**config.mk**
```make
export PLATFORM = ihp-sg13g2
export DESIGN_NAME = spi_xfer_queue
export DESIGN_NICKNAME = d
export VERILOG_FILES = /design/src/rtl/spi_xfer_queue.sv
export SDC_FILE = /design/constraint.sdc
export NUM_CORES = 1
export LEC_CHECK = 0
export ABC_AREA = 1
export BUFFER_PORTS_ARGS = -buffer_cell sg13g2_buf_4
export CORE_MARGIN = 24
export CORE_UTILIZATION = 50
export DETAILED_ROUTE_END_ITERATION = 7
export PLACE_DENSITY = 0.71
export RECOVER_POWER = 25
export SYNTH_ARGS = -nofsm -noshare
export SYNTH_HDL_FRONTEND = slang
export SYNTH_SLANG_ARGS = --single-unit
```
**constraint.sdc**
```tcl
create_clock -name i_clk -period 5 [get_ports i_clk]
set_clock_uncertainty 0.15 [all_clocks]
set_input_delay 1.25 -clock i_clk [delete_from_list [all_inputs] [get_ports i_clk]]
set_output_delay 1.25 -clock i_clk [all_outputs]
set_load 0.02 [all_outputs]
```
**src/rtl/spi_xfer_queue.sv**
```systemverilog
// Small first-word-fall-through FIFO with explicit occupancy count.
// Latency: one cycle from push to head visible.
// Backpressure: o_full blocks further pushes, and a pop when empty is ignored.
module spi_xq_fifo #(
    parameter int WIDTH = 8,
    parameter int DEPTH = 4
) (
    input  logic             i_clk,
    input  logic             i_reset,
    input  logic             i_push,
    input  logic [WIDTH-1:0] i_push_dat,
    input  logic             i_pop,
    output logic [WIDTH-1:0] o_head_dat,
    output logic             o_full,
    output logic             o_empty
);
    localparam int AW = $clog2(DEPTH);
    localparam int CW = AW + 1;

    logic [WIDTH-1:0] r_mem [DEPTH];
    logic [AW-1:0]    r_wr_ptr;
    logic [AW-1:0]    r_rd_ptr;
    logic [CW-1:0]    r_count;
    logic             w_push;
    logic             w_pop;

    assign o_full  = (r_count == CW'(DEPTH));
    assign o_empty = (r_count == '0);
    assign w_push  = i_push && !o_full;
    assign w_pop   = i_pop && !o_empty;

    // Power-of-two depth lets the pointers wrap by natural overflow.
    always_ff @(posedge i_clk) begin
        if (i_reset) begin
            r_wr_ptr <= '0;
            r_rd_ptr <= '0;
            r_count  <= '0;
        end else begin
            if (w_push) begin
                r_wr_ptr <= r_wr_ptr + 1'b1;
            end
            if (w_pop) begin
                r_rd_ptr <= r_rd_ptr + 1'b1;
            end
            case ({w_push, w_pop})
                2'b10:   r_count <= r_count + 1'b1;
                2'b01:   r_count <= r_count - 1'b1;
                default: r_count <= r_count;
            endcase
        end
    end

    always_ff @(posedge i_clk) begin
        if (w_push) begin
            r_mem[r_wr_ptr] <= i_push_dat;
        end
    end

    assign o_head_dat = o_empty ? '0 : r_mem[r_rd_ptr];
endmodule

// Queued SPI command front-end: CMD FIFO -> one transfer at a time on spi_master -> RSP FIFO.
// Latency: a command accepted in cycle 0 with the queue empty is requested on the SPI side in cycle 2.
// Backpressure: cmd_ready drops when the CMD FIFO is full; no issue while the RSP FIFO has no free slot.
module spi_xfer_queue #(
    parameter int CMD_DEPTH    = 4,
    parameter int RSP_DEPTH    = 4,
    parameter int BUSY_TIMEOUT = 255
) (
    input  logic        i_clk,
    input  logic        i_reset,
    input  logic        i_cmd_valid,
    output logic        o_cmd_ready,
    input  logic [31:0] i_cmd_data,
    input  logic [5:0]  i_cmd_nbits,
    output logic        o_rsp_valid,
    input  logic        i_rsp_ready,
    output logic [31:0] o_rsp_data,
    output logic        o_rsp_err,
    output logic [31:0] o_spi_mosi_data,
    output logic [5:0]  o_spi_nbits,
    output logic        o_spi_request,
    input  logic [31:0] i_spi_miso_data,
    input  logic        i_spi_ready,
    output logic        o_busy
);
    localparam int TW = $clog2(BUSY_TIMEOUT + 1);

    typedef struct packed {
        logic [31:0] data;
        logic [5:0]  nbits;
    } cmd_t;

    typedef struct packed {
        logic        err;
        logic [31:0] data;
    } rsp_t;

    typedef enum logic [2:0] {
        S_IDLE,
        S_CHECK,
        S_ISSUE,
        S_WAIT_BUSY,
        S_WAIT_DONE
    } state_t;

    state_t      r_state;
    state_t      w_state_nxt;
    logic [31:0] r_mosi;
    logic [5:0]  r_nbits;
    logic [TW-1:0] r_tmo;

    cmd_t        w_cmd_in;
    cmd_t        w_cmd_head;
    logic        w_cmd_push;
    logic        w_cmd_pop;
    logic        w_cmd_full;
    logic        w_cmd_empty;
    rsp_t        w_rsp_in;
    rsp_t        w_rsp_head;
    logic        w_rsp_push;
    logic        w_rsp_pop;
    logic        w_rsp_full;
    logic        w_rsp_empty;
    logic        w_nbits_bad;
    logic        w_latch;
    logic        w_tmo_clr;
    logic        w_tmo_inc;
    logic [31:0] w_mask;

    assign w_cmd_in    = '{data: i_cmd_data, nbits: i_cmd_nbits};
    assign w_cmd_push  = i_cmd_valid && o_cmd_ready;
    assign w_rsp_pop   = o_rsp_valid && i_rsp_ready;
    assign w_nbits_bad = (w_cmd_head.nbits == 6'd0) || (w_cmd_head.nbits > 6'd32);
    // r_nbits is 1..32 whenever the mask is used, so the shift is 0..31.
    assign w_mask      = 32'hFFFF_FFFF >> (6'd32 - r_nbits);

    spi_xq_fifo #(.WIDTH($bits(cmd_t)), .DEPTH(CMD_DEPTH)) u_cmd_fifo (
        .i_clk      (i_clk),
        .i_reset    (i_reset),
        .i_push     (w_cmd_push),
        .i_push_dat (w_cmd_in),
        .i_pop      (w_cmd_pop),
        .o_head_dat (w_cmd_head),
        .o_full     (w_cmd_full),
        .o_empty    (w_cmd_empty)
    );

    spi_xq_fifo #(.WIDTH($bits(rsp_t)), .DEPTH(RSP_DEPTH)) u_rsp_fifo (
        .i_clk      (i_clk),
        .i_reset    (i_reset),
        .i_push     (w_rsp_push),
        .i_push_dat (w_rsp_in),
        .i_pop      (w_rsp_pop),
        .o_head_dat (w_rsp_head),
        .o_full     (w_rsp_full),
        .o_empty    (w_rsp_empty)
    );

    always_ff @(posedge i_clk) begin
        if (i_reset) begin
            r_state <= S_IDLE;
        end else begin
            r_state <= w_state_nxt;
        end
    end

    always_comb begin
        w_state_nxt   = r_state;
        w_cmd_pop     = 1'b0;
        w_rsp_push    = 1'b0;
        w_rsp_in      = '{err: 1'b0, data: 32'd0};
        w_latch       = 1'b0;
        w_tmo_clr     = 1'b0;
        w_tmo_inc     = 1'b0;
        o_spi_request = 1'b0;
        case (r_state)
            S_IDLE: begin
                // Only one transfer is ever in flight, and it exists only outside IDLE,
                // so a non-full RSP FIFO here guarantees room for its result.
                if ((!w_cmd_empty || w_cmd_push) && !w_rsp_full) begin
                    w_state_nxt = S_CHECK;
                end
            end
            S_CHECK: begin
                w_cmd_pop = 1'b1;
                if (w_nbits_bad) begin
                    w_rsp_push  = 1'b1;
                    w_rsp_in    = '{err: 1'b1, data: 32'd0};
                    w_state_nxt = S_IDLE;
                end else begin
                    w_latch     = 1'b1;
                    w_state_nxt = S_ISSUE;
                end
            end
            S_ISSUE: begin
                if (i_spi_ready && !i_reset) begin
                    o_spi_request = 1'b1;
                    w_tmo_clr     = 1'b1;
                    w_state_nxt   = S_WAIT_BUSY;
                end
            end
            S_WAIT_BUSY: begin
                if (!i_spi_ready) begin
                    w_state_nxt = S_WAIT_DONE;
                end else if (r_tmo == TW'(BUSY_TIMEOUT)) begin
                    w_rsp_push  = 1'b1;
                    w_rsp_in    = '{err: 1'b1, data: 32'd0};
                    w_state_nxt = S_IDLE;
                end else begin
                    w_tmo_inc = 1'b1;
                end
            end
            S_WAIT_DONE: begin
                if (i_spi_ready) begin
                    w_rsp_push  = 1'b1;
                    w_rsp_in    = '{err: 1'b0, data: i_spi_miso_data & w_mask};
                    w_state_nxt = S_IDLE;
                end
            end
            default: w_state_nxt = S_IDLE;
        endcase
    end

    always_ff @(posedge i_clk) begin
        if (i_reset) begin
            r_mosi  <= '0;
            r_nbits <= '0;
            r_tmo   <= '0;
        end else begin
            if (w_latch) begin
                r_mosi  <= w_cmd_head.data;
                r_nbits <= w_cmd_head.nbits;
            end
            if (w_tmo_clr) begin
                r_tmo <= '0;
            end else if (w_tmo_inc) begin
                r_tmo <= r_tmo + 1'b1;
            end
        end
    end

    assign o_cmd_ready     = !w_cmd_full;
    assign o_rsp_valid     = !w_rsp_empty;
    assign o_rsp_data      = w_rsp_head.data;
    assign o_rsp_err       = w_rsp_head.err;
    assign o_spi_mosi_data = r_mosi;
    assign o_spi_nbits     = r_nbits;
    assign o_busy          = !w_cmd_empty || !w_rsp_empty || (r_state != S_IDLE);
endmodule
```
==> results of run 1 <==
-- flip-flops by register name, indices dropped and copies added, names as in the netlist, named ones only --
register,flops
r_tmo,8
u_cmd_fifo.r_count,3
u_cmd_fifo.r_rd_ptr,2
r_state,3
u_cmd_fifo.r_wr_ptr,2
u_rsp_fifo.r_rd_ptr,2
u_rsp_fifo.r_count,3
u_cmd_fifo.r_mem,152
u_rsp_fifo.r_mem,132
u_rsp_fifo.r_wr_ptr,2
o_spi_nbits,6
o_spi_mosi_data,32
-- layer usage --
| layer | wire length, um | vias to the layer above | global-route usage (%) | share of wire (%) |
|---|---|---|---|---|
| Metal1 | - | 7619 | - | - |
| Metal2 | 32490 | 6407 | 22.12 | 54 |
| Metal4 | 1667 | 0 | 0.03850 | 2.8 |
| Metal3 | 25950 | 266 | 13.72 | 43 |
| Metal5 | 0 | - | 0 | 0 |
-- final timing paths --
kind                                       to                        startpoint  cells after the start  slack (ns)
max          u_rsp_fifo.r_mem[3][6]$_DFFE_PP_                       i_spi_ready                     14        1.60
min          o_spi_mosi_data[14]$_SDFFE_PP0P_  o_spi_mosi_data[14]$_SDFFE_PP0P_                      2        0.13
min reg2reg  o_spi_mosi_data[14]$_SDFFE_PP0P_  o_spi_mosi_data[14]$_SDFFE_PP0P_                      2        0.13
max reg2reg  u_rsp_fifo.r_mem[3][6]$_DFFE_PP_                         flip-flop                     19        2.12
-- through the flow --
stage	total power, mW	utilization (%)	worst slack, ns	hold WS (ns)
final	9.339	61.21	1.602	0.1318
after floorplan	6.444	-	1.963	0.1179
after detailed placement	7.102	57.79	1.349	0.1309
after global routing	9.764	61.21	1.371	0.1450
after CTS	9.443	61.70	1.714	0.1391
after global placement	7.034	57.79	1.453	0.1283
-- cells by family (layout without fill, tap and decap cells) --
family	Yosys count	after routing
xor+xnor	5	5
other cells	1	351
simple gates	541	541
compound gates	691	691
flops	351	351
buf+inv	428	673
-- final cells by class --
cell class / instances / area share, %
tie cells: 351 / 6.800
clock inverters: 1 / 0.01453
flip-flops and latches: 351 / 45.90
repair buffers: 327 / 8.427
multi-input cells: 1237 / 28.24
inverters: 288 / 4.243
clock buffers: 57 / 6.378
-- Yosys cell counts, drive strengths merged --
cell type,number
a21o,2
a21oi,187
a22oi,1
and2,3
and3,1
buf,140
dfrbpq,351
inv,288
nand2,356
nand2b,3
nand3,28
nand3b,1
nand4,2
nor2,105
nor2b,12
nor3,28
nor4,2
o21ai,501
tiehi,1
xnor2,4
xor2,1
-- worst register-to-register path: cells and delay by family (launching register included) --
| kind | cells | stage delay, ns |
|---|---|---|
| and+or+nand+nor | 10 | 1.07 |
| DFF | 1 | 0.30 |
| buffers and inverters | 6 | 1.03 |
| AOI/OAI and AO/OA | 3 | 0.19 |
-- power groups by stage --
| stage | logic, mW | registers (mW) | clock network [mW] |
|---|---|---|---|
| 2_1_floorplan | 1.36 | 5.09 | 0 |
| 3_3_place_gp | 1.93 | 5.11 | 0 |
| 3_5_place_dp | 1.97 | 5.13 | 0 |
| 4_1_cts | 1.99 | 5.10 | 2.35 |
| 5_1_grt | 2.17 | 5.15 | 2.45 |
| 6_report | 1.92 | 5.09 | 2.33 |
==> metrics.cfg, run 1 <==
[floorplanning]
chipWidth_um=297.3
initial_core_util_pct=50.77
rows=65
ios=150
fp.dieArea_um2=88390
die-height_um=297.3
coreArea_um2=61210
n_tap_cell=0

[worst_setup_path]
end_kind=flip-flop
crit_chain=dlygate4sd2_1 > inv_1 > nor4_1 > inv_1 > nand3_1 > nand2_2 > nor2b_2 > and2_1 > buf_1 > buf_1 > buf_1 > buf_1 > nand2_1 > o21ai_1
cp-start-kind=primary input
critPathKind=primary input to flip-flop
worstPathRequired_ns=5.04
crit_path_top_delay_cell=nor4_1
cp_max_fo=8
critPathTopFamily=simple AND/OR/NAND/NOR gates
arrival_ns=3.44
cp_common_cell=buf_1
path_buf_inv=7
critical-path-max-stage-delay_ns=0.52

[run_status]
status=complete, no violations

[grt]
grt_pass1_wl_um=93970
grt_overflow=0
antenna_found_initial=0
grt.total_usage_pct=8.759
grt_pass1_vias=14480
grt_max_degree=9

[routing]
num_vias=14290
detail_route.vias_per_cell=5.472
wl_per_cell_um=23.01
firstDrtPassIters=4
drtAntennaViolNets=0
drt_wl_total_um=60110
drc=0
drtIter0Drc=820

[yosys]
avgSynthCellArea_um2=15.41
synth_comb_area_leader=compound AO/OA/AOI/OAI gates
synth_top_area_cell=dfrbpq_1
synth_compound_area_share_pct=20.22
synth-xor-area-share_pct=0.2335
synth_cell_types=32
yosys.area_share.simple_pct=13.62
yosysTopAreaCellShare_pct=55.33
synthMuxAreaShare_pct=0
synth-warning-count=1
ys_seq_area_share_pct=55.33
syn_inst=2017
syn_area_um2=31080
synth-seq-cells=351
synth_area_leaders=dfrbpq_1, o21ai_1, nand2_1

[timing]
hold_violations=0
rsz0062_at_grt=no
slew_violations=0
worstMarginPinSlew_ns=0.6654
slew_headroom_pct=73.46
tns_ns=0
period_minus_slack_ns=3.398
drv_fanout=0
period_share_pct=67.96
fmax_ghz=0.2943
setup_violations=0

[final_layout]
final_common_cell=o21ai_1
final_cell_area_um2=37460
n_antenna_cell=0
regArea_um2=17200
multiInputGateArea_um2=10580
syn2layout_area_growth_pct=20.56
fillerInstances=3267
stdcell_count=2612
nets=2684
layout_common_cells=o21ai_1, dfrbpq_1, tiehi, nand2_1, inv_1
drive_gt1_share_pct=7.734

[clock_network]
htree_levels=3
postCtsResizedCells=0
cts-root-buf=buf_8
clk_pin_slew_worst_paths_ns=0.03
cts_tree=built
clk_latency_ns=0.33
postCtsHoldBufs=0
clock_path_buffers=3
cts_buffers=53
cts_num_sinks=351
post-cts-setup-buffer-count=0

[placed_design]
place.gp.congestion=0.5072
detailed_place.area_um2=35370
hpwl_um=47510
dp.cells=2554
port_buffers=149

[power_and_ir_drop]
internal-power_mw=7.020
seq_power_share_pct=54.5
power.net_switching_mw=2.317
max-vdd-ir-drop_mv=4.581
power_leakage_nw=1681
pwr-share-clk_pct=24.9
swShare_pct=24.81
p_per_area_nw_per_um2=249.3
pwr-share-comb_pct=20.6

[job]
cap_violations=0

[min_path]
hp-class=flip-flop to flip-flop

Power figures use the tool's default switching activity.
==> run 2: changes to the inputs <==
- PLACE_DENSITY: 0.71 -> 0.74
- clock period: 5 -> 2.9 ns (I/O delays scaled with it)
==> run 2 against run 1 <==
Against the previous run:
- clock-buffer cell count stayed put
- critical endpoint is now u_rsp_fifo.r_mem[1][28]$_DFFE_PP_
- cell count up 0.80%
- largest cell class unchanged
- sequential cell count stayed put
- design area increased by 0.79%
==> metrics.cfg, run 2 (synthesized netlist as in run 1, its figures left out) <==
[final_layout]
drive_gt1_share_pct=8.583
fillerInstances=3157
largest-register=u_cmd_fifo.r_mem
syn2layout_area_growth_pct=21.52
nets=2705
final_util_pct=61.69
n_antenna_cell=0
largest_reg_flops=152
layout_common_cells=o21ai_1, dfrbpq_1, tiehi, nand2_1, inv_1
final_common_cell=o21ai_1

[clock_network]
cts_buffers=53
postCtsHoldBufs=0
cts-root-buf=buf_8
cts_num_sinks=351
cts_tree=built
postCtsResizedCells=0
clk_pin_slew_worst_paths_ns=0.03
htree_levels=3
clock_path_buffers=3
post-cts-setup-buffer-count=0
clk_latency_ns=0.32

[routing]
drt_wl_total_um=60930
drtAntennaViolNets=0
wl_metal2_um=32570
drc=0
metal4_length_um=1885
wl_per_cell_um=23.14
firstDrtPassIters=7
detail_route.vias_per_cell=5.487
drtIter0Drc=840
num_vias=14450
metal3_length_um=26480

[timing]
hold_violations=0
whs_ns=0.1308
slew_headroom_pct=81.70
slew_violations=0
period_share_pct=90.47
setup_violations=0
worstMarginPinSlew_ns=0.4589
rsz0062_at_grt=no
period_minus_slack_ns=2.624
fmax_ghz=0.3812
tns_ns=0
drv_fanout=0
worst_slack_ns=0.2764

[floorplanning]
coreArea_um2=61210
fp.dieArea_um2=88390
chipWidth_um=297.3
rows=65
n_tap_cell=0
initial_core_util_pct=50.77
ios=150
die-height_um=297.3

[grt]
grt_pass1_vias=14710
grt_overflow=0
antenna_found_initial=0
grt.total_usage_pct=8.916
grt_max_degree=9
grt_pass1_wl_um=95670

[worst_setup_path]
worstPathRequired_ns=2.92
path_buf_inv=4
reg2reg_setup_slack_ns=0.28
arrival_ns=2.65
critical-path-max-stage-delay_ns=0.29
crit_chain=buf_2 > buf_1 > a21oi_1 > o21ai_1 > nand2_1 > nor2_1 > nor2_2 > nand3_1 > nand3_1 > nand3_1 > nand2_2 > nor2b_2 > and2_1 > buf_1 > buf_1 > nand2_1 > o21ai_1
crit_path_top_delay_cell=dfrbpq_1
cp_max_fo=8
critPathKind=flip-flop to flip-flop
rr_worst_depth=17
setup.worst_path.end=u_rsp_fifo.r_mem[1][28]$_DFFE_PP_
critPathTopFamily=simple AND/OR/NAND/NOR gates
cp-start-kind=flip-flop
path_depth=17
reg2reg_to=u_rsp_fifo.r_mem[1][28]$_DFFE_PP_
end_kind=flip-flop

[placed_design]
hpwl_um=48180
place.gp.congestion=0.5036
pre_cts_slack_ns=0.2947
port_buffers=149

[power_and_ir_drop]
p_per_area_nw_per_um2=429.1
p_total_mw=16.20
max-vdd-ir-drop_mv=6.591
power_leakage_nw=1688

[min_path]
hp-class=flip-flop to flip-flop
hold_depth=2

[run_status]
status=complete, no violations

[job]
cap_violations=0

[run 2: routing by layer]
layer	part of all wire (%)	GRT usage, %	vias up
Metal5	0.0016	0	-
Metal4	3.1	0.1059	2
Metal3	43	13.91	282
Metal2	53	22.52	6487
Metal1	-	-	7676
[run 2: stage by stage]
stage / std cells / instance area [um^2]
final: 2633 / 37760
after global routing: 2633 / 37760
after CTS: 2633 / 38060
after detailed placement: 2575 / 35660
after global placement: 2575 / 35660
after floorplan: 2367 / 33620
[run 2: worst register-to-register path: stages, from the launching register on]
cell,delay [ns]
dfrbpq_1,0.29
buf_2,0.17
buf_1,0.17
a21oi_1,0.12
o21ai_1,0.06
nand2_1,0.09
nor2_1,0.09
nor2_2,0.06
nand3_1,0.06
nand3_1,0.11
nand3_1,0.14
nand2_2,0.12
nor2b_2,0.10
and2_1,0.23
buf_1,0.21
buf_1,0.19
nand2_1,0.08
o21ai_1,0.06
[run 2: layout make-up]
class | instances | area [um^2] | area share (%)
clock buffers | 57 | 2390 | 6.328
multi-input cells | 1237 | 10580 | 28.03
flip-flops and latches | 351 | 17200 | 45.54
clock inverters | 1 | 5.443 | 0.01441
inverters | 288 | 1589 | 4.209
repair buffers | 348 | 3451 | 9.139
tie cells | 351 | 2547 | 6.746
[run 2: worst min-delay path by stage]
stage                                                start                          endpoint
final                     o_spi_mosi_data[21]$_SDFFE_PP0P_  o_spi_mosi_data[21]$_SDFFE_PP0P_
after floorplan           u_cmd_fifo.r_mem[0][5]$_DFFE_PP_  u_cmd_fifo.r_mem[0][5]$_DFFE_PP_
after CTS                 u_cmd_fifo.r_mem[1][6]$_DFFE_PP_  u_cmd_fifo.r_mem[1][6]$_DFFE_PP_
after detailed placement  u_cmd_fifo.r_mem[1][6]$_DFFE_PP_  u_cmd_fifo.r_mem[1][6]$_DFFE_PP_
after global placement    u_cmd_fifo.r_mem[1][9]$_DFFE_PP_  u_cmd_fifo.r_mem[1][9]$_DFFE_PP_
after global routing      u_cmd_fifo.r_mem[2][9]$_DFFE_PP_  u_cmd_fifo.r_mem[2][9]$_DFFE_PP_
[run 2: power by group]
| part | internal, mW | switching (mW) | total [mW] |
|---|---|---|---|
| Sequential | 8.34 | 0.452 | 8.79 |
| Combinational | 1.20 | 2.20 | 3.40 |
| Clock | 2.62 | 1.39 | 4.01 |
| Total | 12.2 | 4.04 | 16.2 |
==> run 3: changes to the inputs <==
- MAX_ROUTING_LAYER: default -> Metal4
==> run 3 against run 2 <==
Against the previous run:
- register-to-register slack is essentially flat
- sequential share of layout area is the same
- critical path depth unchanged
- highest routed layer is now Metal4
- via count grew 0.23%
- critical path type unchanged
- clock power hardly changed
- largest cell class unchanged
- first-iteration DRC count fell by 1.7%
- sequential power is essentially flat
- core utilization unchanged
- setup slack improved by 0.00067 ns
- worst hold slack about the same
==> metrics.cfg, run 3 (synthesized netlist as in run 1, its figures left out) <==
[run_status]
status=complete, no violations

[floorplanning]
initial_core_util_pct=50.77
ios=150
fp.dieArea_um2=88390
chipWidth_um=297.3
rows=65
n_tap_cell=0
die-height_um=297.3
coreArea_um2=61210

[grt]
grt_pass1_vias=14790
grt_max_degree=9
grt_pass1_wl_um=96010
antenna_found_initial=0
grt_overflow=0
grt.total_usage_pct=12.33

[power_and_ir_drop]
max-vdd-ir-drop_mv=6.617
p_per_area_nw_per_um2=429.0
power_leakage_nw=1688

[placed_design]
dp.cells=2575
hpwl_um=48180
detailed_place.area_um2=35660
port_buffers=149
place.gp.congestion=0.6236
pre_cts_slack_ns=0.2947

[timing]
drv_fanout=0
worstMarginPinSlew_ns=0.5104
rsz0062_at_grt=no
hold_violations=0
period_share_pct=90.44
slew_headroom_pct=79.65
period_minus_slack_ns=2.623
setup_violations=0
slew_violations=0
worst_slack_ns=0.2771
tns_ns=0
fmax_ghz=0.3813

[routing]
drtAntennaViolNets=0
wl_per_cell_um=23.17
drc=0
firstDrtPassIters=6
wl_metal2_um=32590
drt_wl_total_um=61000
detail_route.vias_per_cell=5.499
metal3_length_um=26430
num_vias=14480
metal4_length_um=1978
drtIter0Drc=826

[final_layout]
drive_gt1_share_pct=8.583
stdcell_count=2633
largest_reg_flops=152
final_cell_area_um2=37760
nets=2705
syn2layout_area_growth_pct=21.52
largest-register=u_cmd_fifo.r_mem
n_antenna_cell=0
layout_common_cells=o21ai_1, dfrbpq_1, tiehi, nand2_1, inv_1
final_common_cell=o21ai_1
final_util_pct=61.69

[clock_network]
cts-root-buf=buf_8
cts_tree=built
cts_buffers=53
clock_path_buffers=3
post-cts-setup-buffer-count=0
postCtsResizedCells=0
clk_pin_slew_worst_paths_ns=0.03
postCtsHoldBufs=0
cts_num_sinks=351
htree_levels=3
clk_latency_ns=0.32

[worst_setup_path]
reg2reg_setup_slack_ns=0.28
reg2reg_to=u_rsp_fifo.r_mem[1][28]$_DFFE_PP_
worstPathRequired_ns=2.92
cp-start-kind=flip-flop
path_buf_inv=4
critPathTopFamily=simple AND/OR/NAND/NOR gates
path_depth=17
crit_path_top_delay_cell=dfrbpq_1
rr_worst_depth=17
arrival_ns=2.64
critPathKind=flip-flop to flip-flop
crit_chain=buf_2 > buf_1 > a21oi_1 > o21ai_1 > nand2_1 > nor2_1 > nor2_2 > nand3_1 > nand3_1 > nand3_1 > nand2_2 > nor2b_2 > and2_1 > buf_1 > buf_1 > nand2_1 > o21ai_1
setup.worst_path.end=u_rsp_fifo.r_mem[1][28]$_DFFE_PP_
critical-path-max-stage-delay_ns=0.29
cp_max_fo=8
end_kind=flip-flop

[min_path]
hp-class=flip-flop to flip-flop
holdCritStartpoint=o_spi_mosi_data[21]$_SDFFE_PP0P_

[job]
cap_violations=0

==> run 3: power by group <==
part / switching [mW] / internal (mW) / total [mW]
logic: 2.20 / 1.20 / 3.40
clock network: 1.39 / 2.62 / 4.01
registers: 0.451 / 8.34 / 8.79
total: 4.04 / 12.2 / 16.2
==> run 3: worst min path at each step <==
| stage | slack [ns] | depth (start not counted) | to |
|---|---|---|---|
| after global placement | 0.13 | 2 | u_cmd_fifo.r_mem[1][9]$_DFFE_PP_ |
| after floorplan | 0.12 | 2 | u_cmd_fifo.r_mem[0][5]$_DFFE_PP_ |
| after global routing | 0.15 | 2 | u_cmd_fifo.r_mem[2][9]$_DFFE_PP_ |
| after CTS | 0.14 | 2 | u_cmd_fifo.r_mem[1][6]$_DFFE_PP_ |
| after detailed placement | 0.13 | 2 | u_cmd_fifo.r_mem[1][6]$_DFFE_PP_ |
| final | 0.13 | 2 | o_spi_mosi_data[21]$_SDFFE_PP0P_ |
==> run 3: layout make-up <==
cell class,instances,area (um^2)
fill,3157,23450
sequential,351,17200
timing repair buffer,348,3451
clock buffer,57,2390
tie,351,2547
multi-input combinational,1237,10580
clock inverter,1,5.443
inverter,288,1589
==> run 3: per-layer routing <==
layer / vias up / share of wire (%) / track usage [%]
Metal1: 7677 / - / -
Metal2: 6489 / 53 / 22.56
Metal3: 314 / 43 / 13.90
Metal4: 0 / 3.2 / 0.1059
Metal5: - / 0 / -
==> run 3: through the flow <==
stage | hold slack (ns) | total power, mW
4_1_cts | 0.1399 | 16.36
3_3_place_gp | 0.1280 | 12.19
3_5_place_dp | 0.1312 | 12.33
5_1_grt | 0.1521 | 16.94
6_report | 0.1308 | 16.20
2_1_floorplan | 0.1179 | 11.11
==> run 3: tightest hold or removal path: cells and delay by family (launching register included) <==
kind            cells  cell delay, ns
buf+inv             1            0.03
flops               1            0.17
compound gates      1            0.05
